## src/rtl/data_mem_mmio_pkg.sv

```systemverilog
// data_mem_mmio_pkg: address map, TXSTAT bit positions, region type and address decoder
package data_mem_mmio_pkg;
    localparam int MEM_ADDR_WIDTH = 8;
    localparam int MEM_WORD_WIDTH = 32;
    localparam int RAM_WORDS = 48;
    localparam logic [MEM_ADDR_WIDTH-1:0] MMIO_BASE = 8'hC0;
    localparam logic [MEM_ADDR_WIDTH-1:0] LEDS_OFF = 8'h00;
    localparam logic [MEM_ADDR_WIDTH-1:0] CYCLES_OFF = 8'h04;
    localparam logic [MEM_ADDR_WIDTH-1:0] TXDATA_OFF = 8'h08;
    localparam logic [MEM_ADDR_WIDTH-1:0] TXSTAT_OFF = 8'h0C;
    localparam int TXSTAT_FULL = 0;
    localparam int TXSTAT_EMPTY = 1;
    localparam int TXSTAT_COUNT = 2;
    localparam int TXSTAT_OVF = 7;

    typedef enum logic [2:0] {REG_RAM, REG_LEDS, REG_CYCLES, REG_TXDATA, REG_TXSTAT, REG_NONE} region_t;

    function automatic region_t decode(input logic [MEM_ADDR_WIDTH-1:0] a);
        logic [MEM_ADDR_WIDTH-1:0] w;
        w = {a[MEM_ADDR_WIDTH-1:2], 2'b00};
        return w < MMIO_BASE ? REG_RAM :
               w == MMIO_BASE + LEDS_OFF ? REG_LEDS :
               w == MMIO_BASE + CYCLES_OFF ? REG_CYCLES :
               w == MMIO_BASE + TXDATA_OFF ? REG_TXDATA :
               w == MMIO_BASE + TXSTAT_OFF ? REG_TXSTAT : REG_NONE;
    endfunction
endpackage

```

## src/rtl/data_mem_mmio_tx_fifo.sv

```systemverilog
// tx_fifo: byte FIFO (clk, rst, push, pop, din -> dout head, full, empty, count), pop-before-push
module tx_fifo #(
    parameter int DEPTH = 8
) (
    input  logic                   clk,
    input  logic                   rst,
    input  logic                   push,
    input  logic                   pop,
    input  logic [7:0]             din,
    output logic [7:0]             dout,
    output logic                   full,
    output logic                   empty,
    output logic [$clog2(DEPTH):0] count
);
    localparam int AW = $clog2(DEPTH);
    localparam int CW = AW + 1;

    logic [7:0]    mem_q [DEPTH];
    logic [AW-1:0] wr_ptr_q, wr_ptr_d, rd_ptr_q, rd_ptr_d;
    logic [CW-1:0] count_q, count_d;
    logic          do_push, do_pop;

    assign empty = count_q == '0;
    assign full = count_q == CW'(DEPTH);
    assign count = count_q;
    assign dout = empty ? 8'h00 : mem_q[rd_ptr_q];
    assign do_pop = pop && !empty;
    // a full FIFO still takes a byte when the head leaves on the same edge
    assign do_push = push && (!full || do_pop);

    always_comb begin
        wr_ptr_d = do_push ? wr_ptr_q + AW'(1) : wr_ptr_q;
        rd_ptr_d = do_pop ? rd_ptr_q + AW'(1) : rd_ptr_q;
        count_d = count_q + CW'(do_push) - CW'(do_pop);
    end

    always_ff @(posedge clk) begin
        if (rst) begin
            wr_ptr_q <= '0;
            rd_ptr_q <= '0;
            count_q <= '0;
        end else begin
            wr_ptr_q <= wr_ptr_d;
            rd_ptr_q <= rd_ptr_d;
            count_q <= count_d;
        end
    end

    always_ff @(posedge clk)
        if (do_push) mem_q[wr_ptr_q] <= din;
endmodule

```

## src/rtl/data_mem_mmio.sv

```systemverilog
// data_mem_mmio: 48-word RAM plus LEDS/CYCLES/TXDATA/TXSTAT MMIO on the CPU data port, TX byte stream out
module data_mem_mmio
    import data_mem_mmio_pkg::*;
#(
    parameter int TX_FIFO_DEPTH = 8
) (
    input  logic                      clk,
    input  logic                      rst,
    input  logic                      clk_enable,
    input  logic [MEM_ADDR_WIDTH-1:0] i_mem_read_address,
    input  logic [MEM_ADDR_WIDTH-1:0] i_mem_write_address,
    input  logic [MEM_WORD_WIDTH-1:0] i_mem_write_data,
    input  logic                      i_mem_write_enable,
    output logic [MEM_WORD_WIDTH-1:0] o_mem_read_data,
    output logic [7:0]                o_leds,
    output logic [7:0]                o_tx_data,
    output logic                      o_tx_valid,
    input  logic                      i_tx_ready
);
    logic [MEM_WORD_WIDTH-1:0] ram_q [RAM_WORDS] = '{default: '0};
    logic [7:0]  leds_q, leds_d;
    logic [31:0] cycles_q, cycles_d;
    logic        ovf_q, ovf_d;
    logic [31:0] stat;
    logic        wr_en, tx_push, tx_pop, tx_full, tx_empty;
    logic [$clog2(TX_FIFO_DEPTH):0] tx_count;
    region_t     rd_region, wr_region;

    assign rd_region = decode(i_mem_read_address);
    assign wr_region = decode(i_mem_write_address);
    assign wr_en = clk_enable && i_mem_write_enable;
    assign tx_push = wr_en && wr_region == REG_TXDATA;
    assign tx_pop = o_tx_valid && i_tx_ready && clk_enable;
    assign o_tx_valid = !tx_empty;
    assign o_leds = leds_q;

    tx_fifo #(.DEPTH(TX_FIFO_DEPTH)) u_tx_fifo (
        .clk   (clk),
        .rst   (rst),
        .push  (tx_push),
        .pop   (tx_pop),
        .din   (i_mem_write_data[7:0]),
        .dout  (o_tx_data),
        .full  (tx_full),
        .empty (tx_empty),
        .count (tx_count)
    );

    always_comb begin
        stat = '0;
        stat[TXSTAT_FULL] = tx_full;
        stat[TXSTAT_EMPTY] = tx_empty;
        stat[TXSTAT_COUNT +: 5] = 5'(tx_count);
        stat[TXSTAT_OVF] = ovf_q;
        case (rd_region)
            REG_RAM:    o_mem_read_data = ram_q[i_mem_read_address[7:2]];
            REG_LEDS:   o_mem_read_data = {24'h0, leds_q};
            REG_CYCLES: o_mem_read_data = cycles_q;
            REG_TXSTAT: o_mem_read_data = stat;
            default:    o_mem_read_data = '0;
        endcase
    end

    always_comb begin
        leds_d = wr_en && wr_region == REG_LEDS ? i_mem_write_data[7:0] : leds_q;
        // a clearing write beats the increment on the same edge
        cycles_d = !clk_enable ? cycles_q : wr_en && wr_region == REG_CYCLES ? '0 : cycles_q + 32'd1;
        ovf_d = wr_en && wr_region == REG_TXSTAT ? 1'b0 : tx_push && tx_full && !tx_pop ? 1'b1 : ovf_q;
    end

    always_ff @(posedge clk) begin
        if (rst) begin
            leds_q <= '0;
            cycles_q <= '0;
            ovf_q <= 1'b0;
        end else begin
            leds_q <= leds_d;
            cycles_q <= cycles_d;
            ovf_q <= ovf_d;
        end
    end

    // RAM writes ignore rst so a store issued during reset still lands
    always_ff @(posedge clk)
        if (wr_en && wr_region == REG_RAM) ram_q[i_mem_write_address[7:2]] <= i_mem_write_data;
endmodule
```

## config.mk

```make
export PLATFORM = asap7
export DESIGN_NAME = data_mem_mmio
export DESIGN_NICKNAME = d
export VERILOG_FILES = /design/src/rtl/data_mem_mmio_pkg.sv /design/src/rtl/data_mem_mmio_tx_fifo.sv /design/src/rtl/data_mem_mmio.sv
export SDC_FILE = /design/constraint.sdc
export NUM_CORES = 2
export LEC_CHECK = 0
export ABC_CLOCK_PERIOD_IN_PS = 585
export BUFFER_PORTS_ARGS = -buffer_cell BUFx2_ASAP7_75t_R
export CORE_MARGIN = 1
export CORE_UTILIZATION = 28
export CORNER = WC
export DETAILED_ROUTE_END_ITERATION = 10
export HOLD_SLACK_MARGIN = 6.0
export PLACE_DENSITY = 0.48
export SKIP_CTS_REPAIR_TIMING = 1
export SYNTH_ARGS = -nofsm -noshare
export SYNTH_HDL_FRONTEND = slang
export SYNTH_HIERARCHICAL = 1
export SYNTH_MINIMUM_KEEP_SIZE = 0
export SYNTH_SLANG_ARGS = --single-unit
```

## constraint.sdc

```tcl
# times in ps, capacitances in fF
create_clock -name clk -period 585 [get_ports clk]
set_input_delay 117 -clock clk [delete_from_list [all_inputs] [get_ports clk]]
set_output_delay 117 -clock clk [all_outputs]
set_load 3 [all_outputs]
```

==> impl_metrics.env <==
export IMPL_status="complete, but fails checks"
export IMPL_violations="setup timing"
export IMPL_final_common_cell="DFFHQNx1"
export IMPL_cp_cell_sequence="NAND2x1 -> OA211x2 -> OR3x1 -> AO33x2 -> OR3x1 -> AO221x1 -> BUFx3"
export IMPL_hold_class="in2reg"
export IMPL_areaGrowthSynthToFinish_pct=9.805
export IMPL_power_per_cell_area_nw_per_um2=5654
export IMPL_routedWlPerCell_um=3.430
export IMPL_cts_buffer_depth=4
export IMPL_post_route_min_period_ps=737.1
export IMPL_n_fill_cell=17480
export IMPL_row_count=233
export IMPL_cp_common_cell="OR3x1"
export IMPL_start_util=0.2808
export IMPL_first_pass_iters=5
export IMPL_core_sq_um=3964
export IMPL_cts_buffers=104
export IMPL_h_tree_depth=3
export IMPL_first_iter_violations=1832
export IMPL_die_w_um=65.05
export IMPL_routed_via_density=8.287
export IMPL_drc=0
export IMPL_clkSinkCount=1654
export IMPL_clk_latency_ps=168
export IMPL_fmax_mhz=1357
export IMPL_rsz0062_at_grt="yes"
export IMPL_layout_nets=8962
export IMPL_root_buffer="BUFx16f"
export IMPL_max_stage_delay_ps=84
export IMPL_slew_viol_final=0
export IMPL_grtUsageTotal=0.08884
export IMPL_setup_ws_ps=-152.1
export IMPL_synth_seq_cells=1654
export IMPL_power_mw=6.910
export IMPL_p_leak_nw=16620
export IMPL_worst_path_buf_inv=1
export IMPL_drv_cap=0
export IMPL_cts_tree="done"
export IMPL_grt_max_degree=58
export IMPL_syn_cell_area_sq_um=1113
export IMPL_syn_inst=8782
export IMPL_layout_common_cells="DFFHQNx1 (1652), AO21x1 (1590), NOR2x1 (863)"
export IMPL_cp_slowest_cell="DFFHQNx1"
export IMPL_critical_path_class="reg2out"
export IMPL_finalHoldViolations=0
export IMPL_die_y_um=65.05
export IMPL_ys_warn_count=33
export IMPL_gp_congestion=0.5725
export IMPL_ant_nets=0
export IMPL_cp_data_arrival_time_ps=620
export IMPL_die_area_sq_um=4232
export IMPL_drive_above_1_share=0.3116
export IMPL_endpoint_kind="output pin"
export IMPL_holdWs_ps=21.63
export IMPL_postSynthAreaPerCell_sq_um=0.1268
export IMPL_setup_viol=40
export IMPL_crit_required_ps=468
export IMPL_synth_cell_types=48
export IMPL_fin_worst_skew_ps=14.36
export IMPL_setup_worst_path_start_class="register"
export IMPL_gr_total_overflow=0
export IMPL_grt_pass1_wl_mm=45.65
export IMPL_syn_nets=8836
export IMPL_num_antenna_cells=0
export IMPL_io_buffers=97
export IMPL_critPathTopFamily="compound AO/OA/AOI/OAI gates"
export IMPL_place_hpwl_mm=22.12
export IMPL_io_pins=102
export IMPL_seq_area_frac_synth=0.4333
export IMPL_vias=80310
export IMPL_dpl_worst_slack_ps=-169.3
export IMPL_ir_drop_mv=2.636
export IMPL_cp_max_fo=2
export IMPL_clk_pin_slew_worst_paths_ps=21
export IMPL_grt_pass1_vias=68030
export IMPL_finalCritPeriodShare=1.260
export IMPL_worstMarginPinSlew_ps=255.6
export IMPL_maxSlewHeadroom=0.2013
export IMPL_setup_tns_final_ps=-4799
export IMPL_drt_wl_total_mm=33.24
-- sequential cells by signal, summed over array words and instances, names as in the netlist, named ones only --
signal / cells
u_tx_fifo/mem_q: 64
ram_q: 1536
o_leds: 8
cycles_q: 32
u_tx_fifo/wr_ptr_q: 3
u_tx_fifo/count: 4
ovf_q: 1
u_tx_fifo/rd_ptr_q: 3
-- synth_stat cells, drive strengths merged --
master  number  area, sq um
DFFHQN    1654        482.3
AO21      1626        142.8
NOR2       867        76.02
BUF        849        64.34
NAND2      766        67.48
AND2       688        60.30
INV        536        23.55
OA211      422        49.22
OA21       413        42.15
OR3        258        22.58
AND3       219        19.16
AOI22      118        17.20
OR2         57        5.016
AOI21       46        5.365
AO33        45        6.561
OR4         42        4.316
AO221       35        5.103
OAI21       34        3.966
OA222       21        3.674
AO22        20        2.624
XNOR2       20        3.295
AND4        12        1.225
OAI22        8        1.166
OR5          8       0.9477
AND5         3       0.3499
AO222        3       0.5249
OA33         3       0.4374
XOR2         3       0.4811
AOI211       2       0.3499
AO32         1       0.1166
AOI221       1       0.2041
FA           1       0.2041
NAND3        1       0.1604
-- through the flow --
step,cell area (sq um),std cells,util
2_1_floorplan,1117,8782,-
3_3_place_gp,1145,9383,0.2889
3_5_place_dp,1145,9383,0.2889
4_1_cts,1203,9571,0.3035
5_1_grt,1222,9691,0.3083
6_report,1222,9691,0.3083
-- cell type report --
type | count | area [sq um] | area share
Multi-Input combinational cell | 5743 | 543.7 | 0.4449
Sequential cell | 1654 | 482.3 | 0.3946
Timing Repair Buffer | 867 | 93.08 | 0.07615
Clock buffer | 161 | 55.07 | 0.04505
Inverter | 536 | 24.30 | 0.01988
Tap cell | 701 | 20.44 | 0.01672
Clock inverter | 27 | 2.829 | 0.002314
Timing Repair inverter | 2 | 0.4957 | 0.0004056
-- final timing paths --
| kind | startpoint | to | slack (ps) | cells after the start |
|---|---|---|---|---|
| setup / recovery | ram_q[17][20] | o_mem_read_data[20] | -152 | 7 |
| hold / removal | i_mem_write_data[30] | ram_q[18][30] | 22 | 2 |
| setup reg to reg | cycles_q[3] | cycles_q[29] | 46 | 6 |
| hold reg to reg | ram_q[6][3] | ram_q[6][3] | 79 | 1 |
-- metal layers --
metal	routed length [um]	track usage
M6	16	0
M7	0	0
M3	15630	0.1766
M5	547	0.01123
M2	14540	0.2280
M4	2508	0.01557
-- power breakdown --
group	internal, mW	switching (mW)	leakage (nW)	total (mW)
Combinational	0.560	0.443	10200	1.01
Clock	1.66	1.00	1260	2.67
Sequential	3.07	0.160	5140	3.23
-- cells by family after synthesis --
logic type                 synth area share
adders and majority gates         0.0001834
xor gates and xnor gates           0.003392
DFF                                  0.4333
AOI/OAI and AO/OA                    0.2528
and+or+nand+nor                      0.2314
buffers and inverters               0.07895
(Power assumes the default switching activity.)
